### src/rtl/framebuffer_scanout_engine.sv
// Raster scanout of a packed 3-bpp framebuffer: three byte reads per 8-pixel group, then eight pixels out.
// One idle cycle precedes each read; a stalled pixel (pix_valid & !pix_ready) holds data/x/y and issues no reads.
module framebuffer_scanout_engine #(
    parameter int                H_PIX     = 640,
    parameter int                V_PIX     = 480,
    parameter int                ADDR_W    = 17,
    parameter logic [ADDR_W-1:0] BASE_ADDR = '0
) (
    input  logic              clk,
    input  logic              rst_,
    input  logic              start,
    input  logic              abort,
    output logic              busy,
    output logic              mem_rd_req,
    output logic [ADDR_W-1:0] mem_rd_addr,
    input  logic [7:0]        mem_rd_data,
    input  logic              mem_rd_valid,
    output logic              pix_valid,
    input  logic              pix_ready,
    output logic [2:0]        pix_data,
    output logic [9:0]        pix_x,
    output logic [8:0]        pix_y,
    output logic              frame_done
);

    localparam logic [9:0]        X_LAST    = 10'(H_PIX - 1);
    localparam logic [8:0]        Y_LAST    = 9'(V_PIX - 1);
    localparam logic [ADDR_W-1:0] GRP_BYTES = ADDR_W'(3);

    typedef enum logic [2:0] {
        S_IDLE,
        S_RD0,
        S_RD1,
        S_RD2,
        S_EMIT
    } state_t;

    state_t            state_q, state_d;
    logic              req_q, req_d;
    logic [23:0]       grp_q, grp_d;
    logic [2:0]        k_q, k_d;
    logic [9:0]        x_q, x_d;
    logic [8:0]        y_q, y_d;
    logic [ADDR_W-1:0] base_q, base_d;
    logic              done_q, done_d;

    logic [1:0]        rd_off;
    logic [2:0]        pix_sel;
    logic              last_pix;

    assign last_pix = (x_q == X_LAST) && (y_q == Y_LAST);

    // Byte lane within the current group follows the read state.
    always_comb begin
        rd_off = 2'd0;
        case (state_q)
            S_RD1:   rd_off = 2'd1;
            S_RD2:   rd_off = 2'd2;
            default: rd_off = 2'd0;
        endcase
    end

    always_comb begin
        pix_sel = grp_q[2:0];
        case (k_q)
            3'd1:    pix_sel = grp_q[5:3];
            3'd2:    pix_sel = grp_q[8:6];
            3'd3:    pix_sel = grp_q[11:9];
            3'd4:    pix_sel = grp_q[14:12];
            3'd5:    pix_sel = grp_q[17:15];
            3'd6:    pix_sel = grp_q[20:18];
            3'd7:    pix_sel = grp_q[23:21];
            default: pix_sel = grp_q[2:0];
        endcase
    end

    always_comb begin
        state_d = state_q;
        req_d   = req_q;
        grp_d   = grp_q;
        k_d     = k_q;
        x_d     = x_q;
        y_d     = y_q;
        base_d  = base_q;
        done_d  = 1'b0;

        if (abort) begin
            // Abort beats a same-cycle completion or handshake; late completions land in IDLE and are dropped.
            state_d = S_IDLE;
            req_d   = 1'b0;
        end else begin
            case (state_q)
                S_IDLE: begin
                    if (start) begin
                        state_d = S_RD0;
                        x_d     = 10'd0;
                        y_d     = 9'd0;
                        k_d     = 3'd0;
                        base_d  = BASE_ADDR;
                    end
                end

                S_RD0, S_RD1, S_RD2: begin
                    if (!req_q) begin
                        req_d = 1'b1;
                    end else if (mem_rd_valid) begin
                        req_d = 1'b0;
                        if (state_q == S_RD0) begin
                            grp_d[7:0] = mem_rd_data;
                            state_d    = S_RD1;
                        end else if (state_q == S_RD1) begin
                            grp_d[15:8] = mem_rd_data;
                            state_d     = S_RD2;
                        end else begin
                            grp_d[23:16] = mem_rd_data;
                            state_d      = S_EMIT;
                        end
                    end
                end

                S_EMIT: begin
                    if (pix_ready) begin
                        k_d = k_q + 3'd1;
                        if (x_q == X_LAST) begin
                            x_d = 10'd0;
                            y_d = y_q + 9'd1;
                        end else begin
                            x_d = x_q + 10'd1;
                        end
                        if (last_pix) begin
                            state_d = S_IDLE;
                            done_d  = 1'b1;
                            x_d     = 10'd0;
                            y_d     = 9'd0;
                        end else if (k_q == 3'd7) begin
                            // Lines are a whole number of groups, so the next group is always contiguous.
                            base_d  = base_q + GRP_BYTES;
                            state_d = S_RD0;
                        end
                    end
                end

                default: begin
                    state_d = S_IDLE;
                    req_d   = 1'b0;
                end
            endcase
        end
    end

    always_ff @(posedge clk or negedge rst_) begin
        if (!rst_) begin
            state_q <= S_IDLE;
            req_q   <= 1'b0;
            grp_q   <= 24'd0;
            k_q     <= 3'd0;
            x_q     <= 10'd0;
            y_q     <= 9'd0;
            base_q  <= BASE_ADDR;
            done_q  <= 1'b0;
        end else begin
            state_q <= state_d;
            req_q   <= req_d;
            grp_q   <= grp_d;
            k_q     <= k_d;
            x_q     <= x_d;
            y_q     <= y_d;
            base_q  <= base_d;
            done_q  <= done_d;
        end
    end

    assign busy        = (state_q != S_IDLE);
    assign mem_rd_req  = req_q;
    assign mem_rd_addr = req_q ? (base_q + ADDR_W'(rd_off)) : '0;
    assign pix_valid   = (state_q == S_EMIT);
    assign pix_data    = pix_valid ? pix_sel : 3'd0;
    assign pix_x       = pix_valid ? x_q : 10'd0;
    assign pix_y       = pix_valid ? y_q : 9'd0;
    assign frame_done  = done_q;

endmodule

### config.mk
export PLATFORM = ihp-sg13g2
export DESIGN_NAME = framebuffer_scanout_engine
export DESIGN_NICKNAME = d
export VERILOG_FILES = /design/src/rtl/framebuffer_scanout_engine.sv
export SDC_FILE = /design/constraint.sdc
export NUM_CORES = 1
export LEC_CHECK = 0
export ABC_AREA = 1
export BUFFER_PORTS_ARGS = -buffer_cell sg13g2_buf_2
export CORE_MARGIN = 20
export CORE_UTILIZATION = 40
export CTS_BUF_LIST = sg13g2_buf_8
export DETAILED_ROUTE_END_ITERATION = 10
export GPL_TIMING_DRIVEN = 0
export SLEW_MARGIN = 20
export SYNTH_ARGS = -nofsm -noshare
export SYNTH_HDL_FRONTEND = slang
export SYNTH_SLANG_ARGS = --single-unit
### constraint.sdc
create_clock -name clk -period 1.6 [get_ports clk]
set_input_delay 0.32 -clock clk [delete_from_list [all_inputs] [get_ports clk]]
set_output_delay 0.32 -clock clk [all_outputs]
set_load 0.005 [all_outputs]
### ihp-sg13g2_excerpts/config.mk
# Excerpt of ihp-sg13g2/config.mk
# A value set with ?= is a default, which the design's own settings replace.
export DONT_USE_CELLS += \
sg13g2_lgcp_1 \
sg13g2_sighold \
sg13g2_slgcp_1 \
sg13g2_dfrbp_2
export MIN_ROUTING_LAYER    ?= Metal2
export MAX_ROUTING_LAYER    ?= Metal5
### ihp-sg13g2_excerpts/tech.lef
# Excerpt of ihp-sg13g2/lef/sg13g2_tech.lef
LAYER Metal2
  TYPE ROUTING ;
  DIRECTION VERTICAL ;
  PITCH 0.48 ;
  WIDTH 0.20 ;
END Metal2
LAYER Metal3
  TYPE ROUTING ;
  DIRECTION HORIZONTAL ;
  PITCH 0.42 ;
  WIDTH 0.20 ;
END Metal3
LAYER Metal4
  TYPE ROUTING ;
  DIRECTION VERTICAL ;
  PITCH 0.48 ;
  WIDTH 0.20 ;
END Metal4
LAYER Metal5
  TYPE ROUTING ;
  DIRECTION HORIZONTAL ;
  PITCH 0.42 ;
  WIDTH 0.20 ;
END Metal5
# Excerpt of ihp-sg13g2/lef/sg13g2_stdcell.lef
SITE CoreSite
  CLASS CORE ;
  SIZE 0.48 BY 3.78 ;
END CoreSite
### ihp-sg13g2_excerpts/setRC.tcl
# Excerpt of ihp-sg13g2/setRC.tcl
# Resistance in kohm and capacitance in pF, per um of wire. Final timing uses extracted values instead.
set_layer_rc -layer Metal2 -resistance 2.53519E-03 -capacitance 1.69121E-04
set_layer_rc -layer Metal3 -resistance 1.54329E-03 -capacitance 1.82832E-04
set_layer_rc -layer Metal4 -resistance 6.31424E-04 -capacitance 1.66454E-04
set_layer_rc -layer Metal5 -resistance 6.84051E-04 -capacitance 8.57431E-05
set_wire_rc -signal -resistance 2.07259E-03 -capacitance 1.73072E-04
set_wire_rc -clock -resistance 2.48603E-03 -capacitance 1.44812E-04
### ihp-sg13g2_excerpts/cells.lib
/* Excerpt of the cell library that the flow read, with its values unchanged. It holds, for a
   selection of cell families, the type with the most instances after synthesis of the first run. It
   also covers part of the worst setup path after layout of the first run. Some of that path's arcs
   have their delay table, in full. Where several tables fit an arc's edges, the slowest sets its
   delay; tables that set no delay on this path are left out. The other tables are samples, cut to
   their first index points. Everything else is left out. */
/* ihp-sg13g2/lib/sg13g2_stdcell_typ_1p20V_25C.lib */
library (sg13g2_stdcell_typ_1p20V_25C) {
  delay_model : table_lookup;
  capacitive_load_unit (1,pf);
  leakage_power_unit : "1pW";
  time_unit : "1ns";
  voltage_unit : "1V";
  input_threshold_pct_fall : 50;
  input_threshold_pct_rise : 50;
  nom_temperature : 25;
  nom_voltage : 1.2;
  output_threshold_pct_fall : 50;
  output_threshold_pct_rise : 50;
  slew_lower_threshold_pct_fall : 20;
  slew_lower_threshold_pct_rise : 20;
  slew_upper_threshold_pct_fall : 80;
  slew_upper_threshold_pct_rise : 80;
  operating_conditions (sg13g2_stdcell_typ_1p20V_25C) {
    process : 1;
    temperature : 25;
    voltage : 1.2;
  }
  lu_table_template (TIMING_DELAY_7x7ds1) {
    variable_1 : input_net_transition;
    variable_2 : total_output_net_capacitance;
  }
  power_lut_template (passive_POWER_7x1ds1) {
    variable_1 : input_transition_time;
  }
  cell (sg13g2_a21oi_2) {
    area : 14.5152;
    pin (Y) {
      direction : "output";
      function : "!((A1*A2)+B1)";
      timing () {
        related_pin : "B1";
        timing_sense : negative_unate;
        timing_type : combinational;
        when : "(A1 * !A2)";
        cell_fall (TIMING_DELAY_7x7ds1) {
          index_1 ("0.0186, 0.0966, 0.174, 0.3294, 0.6408, 1.263, 2.5074");
          index_2 ("0.001, 0.0468, 0.078, 0.1296, 0.216, 0.36, 0.6");
          values ( \
            "0.0200406, 0.0739098, 0.108519, 0.165749, 0.261548, 0.421173, 0.687107", \
            "0.0394624, 0.119988, 0.157618, 0.216028, 0.3119, 0.471491, 0.737727", \
            "0.0497939, 0.154382, 0.198627, 0.262377, 0.360806, 0.520725, 0.786384", \
            "0.0622819, 0.205823, 0.262563, 0.340039, 0.450943, 0.616969, 0.883554", \
            "0.0789811, 0.281389, 0.358929, 0.461097, 0.599113, 0.792207, 1.0768", \
            "0.099006, 0.385669, 0.496649, 0.637281, 0.824483, 1.07112, 1.41148", \
            "0.121856, 0.518817, 0.680443, 0.886036, 1.14591, 1.48727, 1.9311" \
          );
        }
      }
    }
    pin (A1) {
      direction : "input";
      capacitance : 0.00581304;
    }
    pin (A2) {
      direction : "input";
      capacitance : 0.00608028;
    }
    pin (B1) {
      direction : "input";
      capacitance : 0.00564011;
    }
  }
  cell (sg13g2_dfrbpq_1) {
    area : 48.9888;
    cell_leakage_power : 510.516;
    pin (Q) {
      direction : "output";
      function : "IQ";
    }
    pin (CLK) {
      direction : "input";
      capacitance : 0.00276968;
      internal_power () {
        rise_power (passive_POWER_7x1ds1) {
          index_1 ("0.0186, 0.0966");
          values ( \
            "0.0110468, 0.0106605" \
          );
        }
      }
    }
    pin (D) {
      direction : "input";
      capacitance : 0.00141962;
    }
    pin (RESET_B) {
      direction : "input";
      capacitance : 0.00508666;
    }
    ff (IQ,IQN) {
      clear : "RESET_B'";
      clocked_on : "CLK";
      next_state : "D";
    }
  }
  cell (sg13g2_inv_1) {
    area : 5.4432;
    cell_leakage_power : 63.0032;
    pin (Y) {
      direction : "output";
      function : "!(A)";
    }
    pin (A) {
      direction : "input";
      capacitance : 0.00286745;
    }
  }
  cell (sg13g2_nand2_1) {
    area : 7.2576;
    cell_leakage_power : 81.2456;
    pin (Y) {
      direction : "output";
      function : "!(A*B)";
    }
    pin (A) {
      direction : "input";
      capacitance : 0.00288593;
    }
    pin (B) {
      direction : "input";
      capacitance : 0.00297812;
    }
  }
  cell (sg13g2_nand2_2) {
    area : 10.8864;
    pin (Y) {
      direction : "output";
      function : "!(A*B)";
      timing () {
        related_pin : "A";
        timing_sense : negative_unate;
        timing_type : combinational;
        cell_rise (TIMING_DELAY_7x7ds1) {
          index_1 ("0.0186, 0.0966, 0.174, 0.3294, 0.6408, 1.263, 2.5074");
          index_2 ("0.001, 0.0468, 0.078, 0.1296, 0.216, 0.36, 0.6");
          values ( \
            "0.0204448, 0.0866931, 0.130066, 0.201709, 0.321519, 0.521535, 0.854174", \
            "0.0389719, 0.129352, 0.17423, 0.246253, 0.366263, 0.566894, 0.898911", \
            "0.0479238, 0.162963, 0.213153, 0.287989, 0.408361, 0.608127, 0.94122", \
            "0.0586559, 0.215349, 0.278572, 0.365618, 0.493871, 0.696396, 1.0294", \
            "0.0700427, 0.290943, 0.376267, 0.490198, 0.644725, 0.866484, 1.20814", \
            "0.0791267, 0.387389, 0.510154, 0.665455, 0.870482, 1.14542, 1.53377", \
            "0.0791996, 0.503868, 0.678895, 0.90381, 1.19155, 1.56492, 2.05927" \
          );
        }
      }
    }
    pin (A) {
      direction : "input";
      capacitance : 0.00559162;
    }
    pin (B) {
      direction : "input";
      capacitance : 0.00571313;
    }
  }
  cell (sg13g2_nor2_1) {
    area : 7.2576;
    cell_leakage_power : 82.9235;
    pin (Y) {
      direction : "output";
      function : "!(A+B)";
    }
    pin (A) {
      direction : "input";
      capacitance : 0.00304068;
    }
    pin (B) {
      direction : "input";
      capacitance : 0.00291906;
    }
  }
  cell (sg13g2_nor3_2) {
    area : 16.3296;
    pin (Y) {
      direction : "output";
      function : "!(A+B+C)";
      timing () {
        related_pin : "C";
        timing_sense : negative_unate;
        timing_type : combinational;
        cell_rise (TIMING_DELAY_7x7ds1) {
          index_1 ("0.0186, 0.0966, 0.174, 0.3294, 0.6408, 1.263, 2.5074");
          index_2 ("0.001, 0.0468, 0.078, 0.1296, 0.216, 0.36, 0.6");
          values ( \
            "0.0462979, 0.253526, 0.390759, 0.617562, 0.997037, 1.62928, 2.68308", \
            "0.0695274, 0.282839, 0.420789, 0.648393, 1.02916, 1.66096, 2.71514", \
            "0.0837911, 0.313448, 0.451341, 0.678827, 1.05892, 1.69223, 2.74592", \
            "0.103388, 0.372808, 0.514885, 0.74282, 1.1224, 1.75539, 2.80949", \
            "0.131708, 0.469908, 0.631673, 0.872589, 1.25616, 1.88833, 2.94145", \
            "0.171893, 0.606864, 0.806901, 1.08925, 1.50625, 2.1514, 3.20189", \
            "0.229713, 0.794729, 1.05377, 1.40776, 1.91268, 2.63493, 3.73142" \
          );
        }
      }
    }
    pin (A) {
      direction : "input";
      capacitance : 0.00575969;
    }
    pin (B) {
      direction : "input";
      capacitance : 0.0057518;
    }
    pin (C) {
      direction : "input";
      capacitance : 0.00557185;
    }
  }
}
### Word level (Yosys, flattened, before mapping)

Cells that the tools add are included.

* bits in registers: 68
* latch bits: 0
* memory bits (writable): 0
* ROM bits: 0
* input port bits: 14
* output and inout bits: 43
* logic and storage cells: 97
* memories: 0

* add/sub/neg operators: 5
* multiply operators: 0
* div/mod/pow operators: 0
* magnitude comparators: 0
* eq/ne operators: 24
* shifts and indexed selects: 0
* muxes and demuxes: 42
* bitwise gates (word level): 3
* reduce and logical (&&, ||, !) cells: 13

Operators by type and width (number)
* $mux 17: 5
* $mux 10: 5
* $mux 9: 5
* $mux 3: 12
* $pmux 17 s2: 1
* $pmux 3 s7: 1
* $pmux 10 s2: 1
* $pmux 9 s2: 1
* $reduce_and 6->1: 3
* $add 17x2->17: 1
* $add 17x2->17 const B: 1
* $eq 3x3->1 const B: 5
* $reduce_and 5->1: 3
* $eq 3x2->1 const B: 4
* $add 10x1->10 const B: 1
* $eq 10x10->1 const B: 1
* $add 9x1->9 const B: 1
* $eq 9x9->1 const B: 1
* $ne 3x3->1 const B: 3
* $pmux 3 s3: 1
* $mux 1: 7
* $eq 3x1->1 const B: 2
* $ne 2x1->1 const B: 3
* $pmux 3 s2: 1
* other kinds (15): 18

### Logic depth before layout (Yosys ltp)

Gate-level depths: netlist of the first run.

* word-level depth: 7
* depth in mapped cells: 11
* mapped depth without buffers: 11

### Worst setup path before layout of the first run

Ideal clock, no wire load.

* path type: reg2out
* from: register state_q[2]
* to: output mem_rd_addr[16]
* arrival: 1.152 ns
* data required time: 1.280 ns
* path slack: 0.128 ns
* stages on the path, launching flop included: 10
* path buffers: 0
* cell sequence: dfrbpq_1 > inv_4 > nor2b_2 > nor2b_2 > o21ai_1 > nand4_1 > nor3_2 > nand2_2 > nand2_1 > nor2b_2

* word-level cells in the longest chain between the ends: 4
* elaborated cells between the ends (all ways): 5
* those cells by class: 1 x add/sub; 2 x eq/ne; 2 x mux

RTL lines
* start, declared: line 38 `state_t state_q, state_d;`
* start signal, assigned: line 162 `state_q <= state_d;`
* $eq 3x2->1: line 56 `case (state_q)`
* $pmux 2 s2 (*): line 56
* $add 17x2->17 (*): line 175 `assign mem_rd_addr = req_q ? (base_q + ADDR_W'(rd_off)) : '0;`
* $mux 17 (*): line 175
* end, declared: line 15 `output logic [ADDR_W-1:0] mem_rd_addr,`

Every way passes the cells marked *; elsewhere a longest branch is shown, timed or not.

### Worst setup path in the final report of the first run

* from: register state_q[2]
* to: output mem_rd_addr[15]

The elaborated chain is that of the path after synthesis.

### Cells and area after synthesis of the first run, for the excerpt's cell types

Cells by type
* nand2_1: number 83, area 602.4 um^2
* inv_1: number 75, area 408.2 um^2
* dfrbpq_1: number 68, area 3331.2 um^2
* nor2_1: number 68, area 493.5 um^2
* nand2_2: number 4, area 43.5 um^2
* nor3_2: number 2, area 32.7 um^2
* types not in the excerpt (23): number 202, area 1953.8 um^2
* total: number 502, area 6865.4 um^2

### Cell delays on the worst setup path of the routed design of the first run

With extracted wires. A load is pins plus wire; the timer also models wire resistance, so a delay can differ from the table's value at that load.

* path type: reg2out
* launch clock arrival: 0.2186 ns

Arcs
* dfrbpq_2: pins CLK to Q, transitions rise to fall, input wire delay 0.0000 ns, input transition 0.0270 ns, fanout 4, load 0.0296 pF, cell delay 0.2094 ns, arrival at the output 0.4280 ns
* inv_4: pins A to Y, transitions fall to rise, input wire delay 0.0006 ns, input transition 0.0580 ns, fanout 2, load 0.0116 pF, cell delay 0.0333 ns, arrival at the output 0.4619 ns
* nor2b_2: pins B_N to Y, transitions rise to rise, input wire delay 0.0001 ns, input transition 0.0258 ns, fanout 3, load 0.0182 pF, cell delay 0.1327 ns, arrival at the output 0.5947 ns
* nor2b_2: pins A to Y, transitions rise to fall, input wire delay 0.0002 ns, input transition 0.0924 ns, fanout 2, load 0.0068 pF, cell delay 0.0486 ns, arrival at the output 0.6435 ns
* o21ai_1: pins A2 to Y, transitions fall to rise, input wire delay 0.0001 ns, input transition 0.0313 ns, fanout 2, load 0.0135 pF, cell delay 0.1520 ns, arrival at the output 0.7956 ns
* buf_2: pins A to X, transitions rise to rise, input wire delay 0.0002 ns, input transition 0.1645 ns, fanout 2, load 0.0112 pF, cell delay 0.1309 ns, arrival at the output 0.9267 ns
* nand4_1: pins A to Y, transitions rise to fall, input wire delay 0.0002 ns, input transition 0.0395 ns, fanout 1, load 0.0067 pF, cell delay 0.1103 ns, arrival at the output 1.0373 ns
* buf_4: pins A to X, transitions fall to fall, input wire delay 0.0001 ns, input transition 0.1134 ns, fanout 4, load 0.0320 pF, cell delay 0.1268 ns, arrival at the output 1.1641 ns
* nor3_2: pins C to Y, transitions fall to rise, input wire delay 0.0009 ns, input transition 0.0405 ns, fanout 4, load 0.0189 pF, cell delay 0.1344 ns, arrival at the output 1.2994 ns
* nand2_2: pins A to Y, transitions rise to fall, input wire delay 0.0001 ns, input transition 0.1568 ns, fanout 2, load 0.0093 pF, cell delay 0.0832 ns, arrival at the output 1.3827 ns
* buf_1: pins A to X, transitions fall to fall, input wire delay 0.0000 ns, input transition 0.0605 ns, fanout 1, load 0.0065 pF, cell delay 0.0839 ns, arrival at the output 1.4667 ns
* nand2_2: pins A to Y, transitions fall to rise, input wire delay 0.0001 ns, input transition 0.0304 ns, fanout 1, load 0.0068 pF, cell delay 0.0321 ns, arrival at the output 1.4989 ns
* a21oi_2: pins B1 to Y, transitions rise to fall, input wire delay 0.0000 ns, input transition 0.0383 ns, fanout 1, load 0.0041 pF, cell delay 0.0290 ns, arrival at the output 1.5279 ns
* buf_2: pins A to X, transitions fall to fall, input wire delay 0.0000 ns, input transition 0.0399 ns, fanout 1, load 0.0076 pF, cell delay 0.0799 ns, arrival at the output 1.6079 ns

* arrival: 1.6080 ns
* data required time: 1.2800 ns
* path slack: -0.3280 ns

==> results.yml, run 1 <==
run_status:
  status: "finished, violations left"
  violations: "fanout limit, setup timing"
critical_path:
  worstSetupStartpointType: "register"
  cp_data_required_time_ns: 1.28
  cp.arrival_ns: 1.61
  critPathKind: "reg2out"
  critical_path.max_fanout: 4
  cp-end-kind: "output port"
finish:
  fin_cells: 665
  drive_gt1_frac: 0.2496
  final_nets: 669
  layout_common_cells: "81 x inv_1, 78 x buf_2, 78 x nand2_1, 64 x dfrbpq_1, 61 x buf_1"
  layout_commonest_cell: "inv_1"
  synthToLayoutAreaGrowth_pct: 27.64
  diodes: 0
place:
  io_buffers: 56
  post-place-cells: 579
  post-dp-hpwl_um: 11250
  globalplace.congestion: 0.4847
timing:
  fmax_mhz: 518.7
  fin_worst_skew_ns: 0.009402
  fin_ws_ns: -0.3280
  worst_pin_slew_ns: 0.2877
  period_share: 1.205
  layout_min_cycle_time_ns: 1.928
  rsz0062_at_grt: "true"
  fanout_violations: 1
  setup_viol: 34
  slew_headroom: 0.8853
  hold_viol: 0
  drv_slew: 0
floorplan:
  dieHeight_um: 171.0
  tapCellCount: 0
  rows: 33
  core_area_um2: 16290
  die_w_um: 171.0
  die_area_um2: 29240
  ios: 57
  start_util: 0.4216
detailed_routing:
  drt_first_pass_iters: 4
  postRouteAntennaNets: 0
  routed_wl_um: 15470
  vias: 3855
  vias_per_cell: 5.797
  wl_per_cell_um: 23.27
  drc: 0
  drt_iter0_drc: 212
synthesis:
  postSynthCellCount: 502
  ys_ff_latch: 68
  avgSynthCellArea_um2: 13.68
  yosysWarningCount: 1
  ys_seq_area_frac: 0.4852
  synth_top_cell_by_area: "dfrbpq_1"
  syn-num-nets: 516
  synth.area.top_cells: "dfrbpq_1 49%, nand2_1 8.8%, nor2_1 7.2%"
  synth_top_area_frac: 0.4852
  syn_area_um2: 6866
  synth.distinct_cells: 29
pwr:
  p_clk_frac: 0.244
  total_power_mw: 5.272
  peakVddDrop_mv: 5.362
  combPwrFrac: 0.193
  internal_power_mw: 4.011
  p_per_area_nw_per_um2: 601.6
  p_seq_frac: 0.563
  p_sw_mw: 1.261
  swShare: 0.2392
  leakagePower_nw: 516.3
cts:
  cts_buffers: 17
  root_buffer: "buf_8"
  clkTransAtPathRegs_ns: 0.03
  cts.sinks: 68
  clock_latency_ns: 0.23
  htree_levels: 4
  clk_path_buf_depth: 2
  cts_tree: "done"
global_route:
  grt_first_pass_wirelength_um: 24540
  overflow: 0
  grt_pass1_vias: 4004
  grt_max_degree: 17
  metal3_usage: 0.1220
  antenna_found_initial: 0
  metal4_usage: 0.001727
  use_metal2: 0.1780
  grt-busiest-layer: "Metal2"
  grt_usage: 0.07387
min_path:
  hold_path.class: "reg2reg"
job:
  max-cap-violations: 0
-- what timing repair did --
action                                  CTS  global route
pin swaps                                15            15
hold buffers                              0             0
resized for setup                        43            34
setup buffers                            60            17
endpoints found under the setup margin   50            63
-- power by group through the flow --
stage	logic (mW)	registers [mW]	clock network, mW
finish	1.02	2.97	1.28
global route	1.13	2.99	1.38
CTS	0.931	2.97	1.31
detailed placement	0.834	2.97	0
global placement	0.788	2.97	0
floorplan	0.564	2.92	0
-- cells by family after synthesis --
group | count (synthesis) | synth area share
AND/OR/NAND/NOR | 240 | 0.2897
AO/OA/AOI/OAI | 101 | 0.1414
buffers and inverters | 92 | 0.08166
flip-flops | 68 | 0.4852
XOR/XNOR | 1 | 0.002114
-- flip-flops by register name, summed over array words and instances (netlist names) --
register / flops
mem_rd_req: 1
state_q: 3
x_q: 10
grp_q: 24
y_q: 9
k_q: 3
frame_done: 1
base_q: 17
-- cell type report --
class                      instances  area (µm²)
multi-input combinational        342        3161
clock inverter                    12       65.32
sequential                        68        3339
clock buffer                      17       401.0
timing repair buffer             135        1230
fill                             938        7523
buffer                            15       134.3
inverter                          76       433.6
-- critical path: stages (launching register included) --
cell      delay, ns
dfrbpq_2       0.21
inv_4          0.03
nor2b_2        0.13
nor2b_2        0.05
o21ai_1        0.15
buf_2          0.13
nand4_1        0.11
buf_4          0.13
nor3_2         0.13
nand2_2        0.08
buf_1          0.08
nand2_2        0.03
a21oi_2        0.03
buf_2          0.08
-- routing by layer --
metal,wire length [µm],part of all wire
Metal5,0,0
Metal4,475,0.031
Metal3,7131,0.46
Metal2,7867,0.51
-- synthesized netlist by cell type --
cell type,n
nor2b_2,5
dfrbpq_1,68
nor2b_1,7
nand3_1,19
nor3_1,26
nor4_1,2
nand2_1,83
o21ai_1,51
nand3b_1,1
a21oi_1,35
nand4_1,7
inv_1,75
nand2_2,4
a221oi_1,7
buf_1,10
buf_2,5
nor2_1,68
nand2b_1,6
nor3_2,2
or2_1,2
and3_1,3
a22oi_1,7
nor2_2,1
a21o_1,1
and2_1,3
nor4_2,1
inv_4,1
buf_8,1
xnor2_1,1
-- through the flow --
stage / hold WS (ns) / cell area, µm² / TNS (ns) / util / setup WS, ns
after global placement: 0.2796 / 7374 / -1.358 / 0.4528 / -0.2104
after detailed placement: 0.2833 / 7526 / -4.197 / 0.4621 / -0.2492
after global routing: 0.2996 / 8764 / -10.83 / 0.5381 / -0.4755
after floorplan: 0.2658 / 6866 / 0 / - / 0.1283
final: 0.2918 / 8764 / -5.533 / 0.5381 / -0.3280
after CTS: 0.2922 / 8564 / -3.249 / 0.5258 / -0.2915
-- path summary, 6_finish.rpt --
| kind | from | to | slack [ns] | cells past startpoint |
|---|---|---|---|---|
| hold / removal | grp_q[18] | grp_q[18] | 0.29 | 2 |
| setup reg to reg | state_q[0] | state_q[1] | -0.26 | 21 |
| min in group asynchronous | rst_ | base_q[2] | 0.61 | 3 |
| max in group asynchronous | rst_ | y_q[4] | 0.35 | 5 |
| setup / recovery | state_q[2] | mem_rd_addr[15] | -0.33 | 13 |
| hold reg to reg | grp_q[18] | grp_q[18] | 0.29 | 2 |
Note: power is estimated with default switching activity, not from simulation.
==> run 2: changes to the inputs <==
clock period = 2.35 ns   (was 1.6 ns; I/O delays follow)
==> results.yml, run 2 (same netlist as run 1, synthesis figures left out) <==
min_path:
  min_from: "grp_q[12]"
  worstHoldPathCells: 2
  hold_path.class: "reg2reg"
  min_to: "grp_q[12]"
floorplan:
  start_util: 0.4216
  die_area_um2: 29240
  dieHeight_um: 171.0
  rows: 33
  core_area_um2: 16290
  die_w_um: 171.0
  ios: 57
  tapCellCount: 0
detailed_routing:
  vias: 3589
  drt_first_pass_iters: 4
  wl_per_cell_um: 23.11
  wl_metal4_um: 447
  wl_metal2_um: 6883
  postRouteAntennaNets: 0
  drc: 0
  drt_iter0_drc: 149
  vias_per_cell: 5.884
  wl_metal3_um: 6768
  routed_wl_um: 14100
timing:
  slew_headroom: 0.8749
  layout_min_cycle_time_ns: 2.194
  fin_worst_skew_ns: 0.009830
  fanout_violations: 1
  hold_viol: 0
  fin_ws_ns: 0.1559
  setup_viol: 0
  period_share: 0.9337
  fmax_mhz: 455.8
  finalSetupTns_ns: 0
  worst_pin_slew_ns: 0.3136
  drv_slew: 0
  rsz0062_at_grt: "false"
global_route:
  grt_usage: 0.06863
  grt_max_degree: 17
  grt_pass1_vias: 3805
  antenna_found_initial: 0
  overflow: 0
  grt_first_pass_wirelength_um: 22910
cts:
  cts.sinks: 68
  clock_latency_ns: 0.23
  postCtsHoldBufs: 0
  clkTransAtPathRegs_ns: 0.03
  cts_buffers: 17
  clk_path_buf_depth: 2
  cts_tree: "done"
  root_buffer: "buf_8"
  htree_levels: 4
critical_path:
  reg2reg_slack_ns: 0.55
  cp-end-kind: "output port"
  cp_data_required_time_ns: 1.88
  r2r_start: "state_q[1]"
  r2r-end: "base_q[13]"
  cp.arrival_ns: 1.72
  r2r_cells: 11
  critPathKind: "reg2out"
  worstSetupStartpointType: "register"
  critical_path.max_fanout: 6
finish:
  diodes: 0
  final_area_um2: 8018
  seqCellArea_um2: 3331
  layout_common_cells: "87 x inv_1, 83 x nand2_1, 68 x dfrbpq_1, 67 x nor2_1, 61 x buf_2"
  max_flop_register: "grp_q"
  layout_commonest_cell: "inv_1"
  fillers: 998
  fin_util: 0.4923
  largest_reg_flops: 24
  drive_gt1_frac: 0.1557
  reg_top3: "grp_q: 24 flops, base_q: 17 flops, x_q: 10 flops"
  synthToLayoutAreaGrowth_pct: 16.78
  final_nets: 614
  multi_input_area_um2: 2977
place:
  placed_cell_area_um2: 7526
  globalplace.congestion: 0.4847
  io_buffers: 56
  preCtsSetupSlack_ns: 0.3624
  post-dp-hpwl_um: 11250
pwr:
  peakVddDrop_mv: 4.691
  total_power_mw: 3.448
  p_per_area_nw_per_um2: 430.0
  leakagePower_nw: 548.1
job:
  max-cap-violations: 0
run_status:
  status: "finished, violations left"
  violations: "fanout limit"
==> run 2: cell count changes in the layout (fill, tap and decap cells not counted), sizes merged <==
cell  change
buf      -55
==> run 2: power by group <==
part / internal [mW] / switching (mW)
logic: 0.202 / 0.362
registers: 1.90 / 0.103
clock network: 0.541 / 0.335
total: 2.65 / 0.800
==> run 2: worst max-delay path by stage <==
stage / startpoint / end / slack, ns
3_5_place_dp: abort / base_q[13] / 0.36
6_report: state_q[1] / mem_rd_addr[11] / 0.16
2_1_floorplan: state_q[2] / mem_rd_addr[16] / 0.73
4_1_cts: state_q[1] / mem_rd_addr[11] / 0.1
5_1_grt: state_q[1] / mem_rd_addr[11] / 0.01
3_3_place_gp: state_q[1] / mem_rd_addr[16] / 0.39
==> run 2: routing by layer <==
layer | track usage | share of wire
Metal2 | 0.1567 | 0.49
Metal3 | 0.1211 | 0.48
Metal4 | 0.0003140 | 0.032
Metal5 | 0 | 0
==> run 2: critical path, stage by stage, from the launching register on <==
cell and delay [ns]:
dfrbpq_1 0.24, nand2_2 0.08, nor2b_2 0.10, nor2b_2 0.05
o21ai_1 0.20, nand3_1 0.18, nor2_2 0.13, inv_1 0.09
nor2_1 0.12, nor2_1 0.06, nor3_1 0.11, buf_2 0.11
==> run 2: per-stage QoR <==
step	instances	hold WS [ns]
6_report	610	0.2920
5_1_grt	610	0.3100
4_1_cts	608	0.2922
3_5_place_dp	579	0.2833
3_3_place_gp	558	0.2796
2_1_floorplan	502	0.2658
==> run 2: timing repair <==
| action | CTS | global route |
|---|---|---|
| endpoints found under the setup margin | 0 | 5 |
| resized for setup | 0 | 1 |
| setup buffers | 0 | 2 |
| endpoints found under the hold margin | 0 | 0 |
==> run 2: cell type report <==
class                   count  share of cell area
flip-flops and latches     68              0.4155
multi-input cells         342              0.3714
repair buffers             79             0.08509
inverters                  76             0.05227
clock buffers              17             0.05001
plain buffers              16             0.01765
clock inverters            12            0.008147
==> run 3: changes to the inputs <==
--- a/config.mk
+++ b/config.mk
@@ -14,2 +14,3 @@
 export GPL_TIMING_DRIVEN = 0
+export SETUP_SLACK_MARGIN = 0.2
 export SLEW_MARGIN = 20
--- a/constraint.sdc
+++ b/constraint.sdc
@@ -3,2 +3,2 @@
 set_output_delay 0.47 -clock clk [all_outputs]
-set_load 0.005 [all_outputs]
+set_load 0.01 [all_outputs]
==> results.yml, run 3 (same netlist as run 1, synthesis figures left out) <==
detailed_routing:
  vias: 3663
  routed_wl_um: 14450
  drc: 0
  drt_first_pass_iters: 4
  vias_per_cell: 5.851
  wl_per_cell_um: 23.09
  postRouteAntennaNets: 0
  drt_iter0_drc: 192
run_status:
  violations: "fanout limit"
  status: "finished, violations left"
cts:
  htree_levels: 4
  root_buffer: "buf_8"
  cts_buffers: 17
  cts.sinks: 68
  clk_path_buf_depth: 2
  cts_tree: "done"
  postCtsHoldBufs: 0
  clkTransAtPathRegs_ns: 0.03
  clock_latency_ns: 0.23
critical_path:
  critical_path.max_fanout: 5
  critPathKind: "reg2out"
  cp_data_required_time_ns: 1.88
  cp-end-kind: "output port"
  worstSetupStartpointType: "register"
  cp.arrival_ns: 1.61
finish:
  final_nets: 630
  synthToLayoutAreaGrowth_pct: 19.34
  layout_common_cells: "85 x inv_1, 81 x nand2_1, 65 x nor2_1, 65 x dfrbpq_1, 62 x buf_2"
  fillers: 992
  drive_gt1_frac: 0.1741
  largest_reg_flops: 24
  max_flop_register: "grp_q"
  diodes: 0
  layout_commonest_cell: "inv_1"
  reg_top3: "grp_q: 24 flops, base_q: 17 flops, x_q: 10 flops"
  seqCellArea_um2: 3337
  multi_input_area_um2: 3026
floorplan:
  die_w_um: 171.0
  dieHeight_um: 171.0
  ios: 57
  core_area_um2: 16290
  die_area_um2: 29240
  tapCellCount: 0
  start_util: 0.4216
  rows: 33
global_route:
  overflow: 0
  grt_max_degree: 17
  antenna_found_initial: 0
  grt_usage: 0.06849
  grt_first_pass_wirelength_um: 22950
  grt_pass1_vias: 3826
timing:
  finalSetupTns_ns: 0
  fmax_mhz: 479.7
  hold_viol: 0
  period_share: 0.8871
  fanout_violations: 1
  layout_min_cycle_time_ns: 2.085
  setup_viol: 0
  rsz0062_at_grt: "true"
  worst_pin_slew_ns: 0.2872
  slew_headroom: 0.8854
  drv_slew: 0
  fin_worst_skew_ns: 0.008334
place:
  post-dp-hpwl_um: 11250
  io_buffers: 56
  globalplace.congestion: 0.4847
pwr:
  p_per_area_nw_per_um2: 424.4
  total_power_mw: 3.477
  peakVddDrop_mv: 4.154
  leakagePower_nw: 538.4
job:
  max-cap-violations: 0
min_path:
  hold_path.class: "reg2reg"
-- run 3: stage by stage --
stage | cell area [µm²] | hold WS, ns | utilization | setup WS (ns) | std cells
2_1_floorplan | 6866 | 0.2658 | - | 0.7136 | 502
3_3_place_gp | 7374 | 0.2796 | 0.4528 | 0.3818 | 558
3_5_place_dp | 7526 | 0.2833 | 0.4621 | 0.3553 | 579
4_1_cts | 8025 | 0.2922 | 0.4928 | 0.1961 | 611
5_1_grt | 8194 | 0.3099 | 0.5031 | 0.1479 | 626
6_report | 8194 | 0.2911 | 0.5031 | 0.2652 | 626
-- run 3: final cells by class --
cell class,instances,area share
sequential,68,0.4072
multi-input combinational,342,0.3694
clock buffer,17,0.04894
inverter,76,0.05159
clock inverter,12,0.007972
timing repair buffer,95,0.09765
buffer,16,0.01727
-- run 3: worst paths after layout --
check | from | end | slack, ns | cells past startpoint
setup / recovery | state_q[2] | mem_rd_addr[16] | 0.27 | 12
max in group asynchronous | rst_ | y_q[4] | 0.95 | 5
setup reg to reg | state_q[0] | base_q[13] | 0.48 | 12
hold / removal | grp_q[19] | grp_q[19] | 0.29 | 2
hold reg to reg | grp_q[19] | grp_q[19] | 0.29 | 2
min in group asynchronous | rst_ | base_q[2] | 0.76 | 3
-- run 3: repair_timing --
action,CTS,global route
gates cloned,0,0
pin swaps,2,6
hold endpoints to repair,0,0
setup buffers,3,15
setup endpoints to repair,6,10
gates resized for setup,1,14
-- run 3: critical path, cell delays in order (launching register included) --
cell and delay [ns]:
dfrbpq_2 0.21, inv_4 0.04, nor2b_2 0.14, nor2b_2 0.05
o21ai_1 0.14, buf_2 0.12, nand4_1 0.10, buf_4 0.12
nor3_2 0.16, nand2_2 0.09, nand2_2 0.03, nor2b_2 0.09
buf_2 0.09
-- run 3: power breakdown --
part           internal, mW  switching [mW]
sequential             1.91           0.102
clock                 0.541           0.337
combinational         0.212           0.378
-- run 3: metal layers --
metal	vias to the layer above	wire, µm	track usage
Metal5	-	34	0
Metal4	2	375	0.0003140
Metal3	66	6877	0.1223
Metal2	1663	7165	0.1545
Metal1	1932	-	-
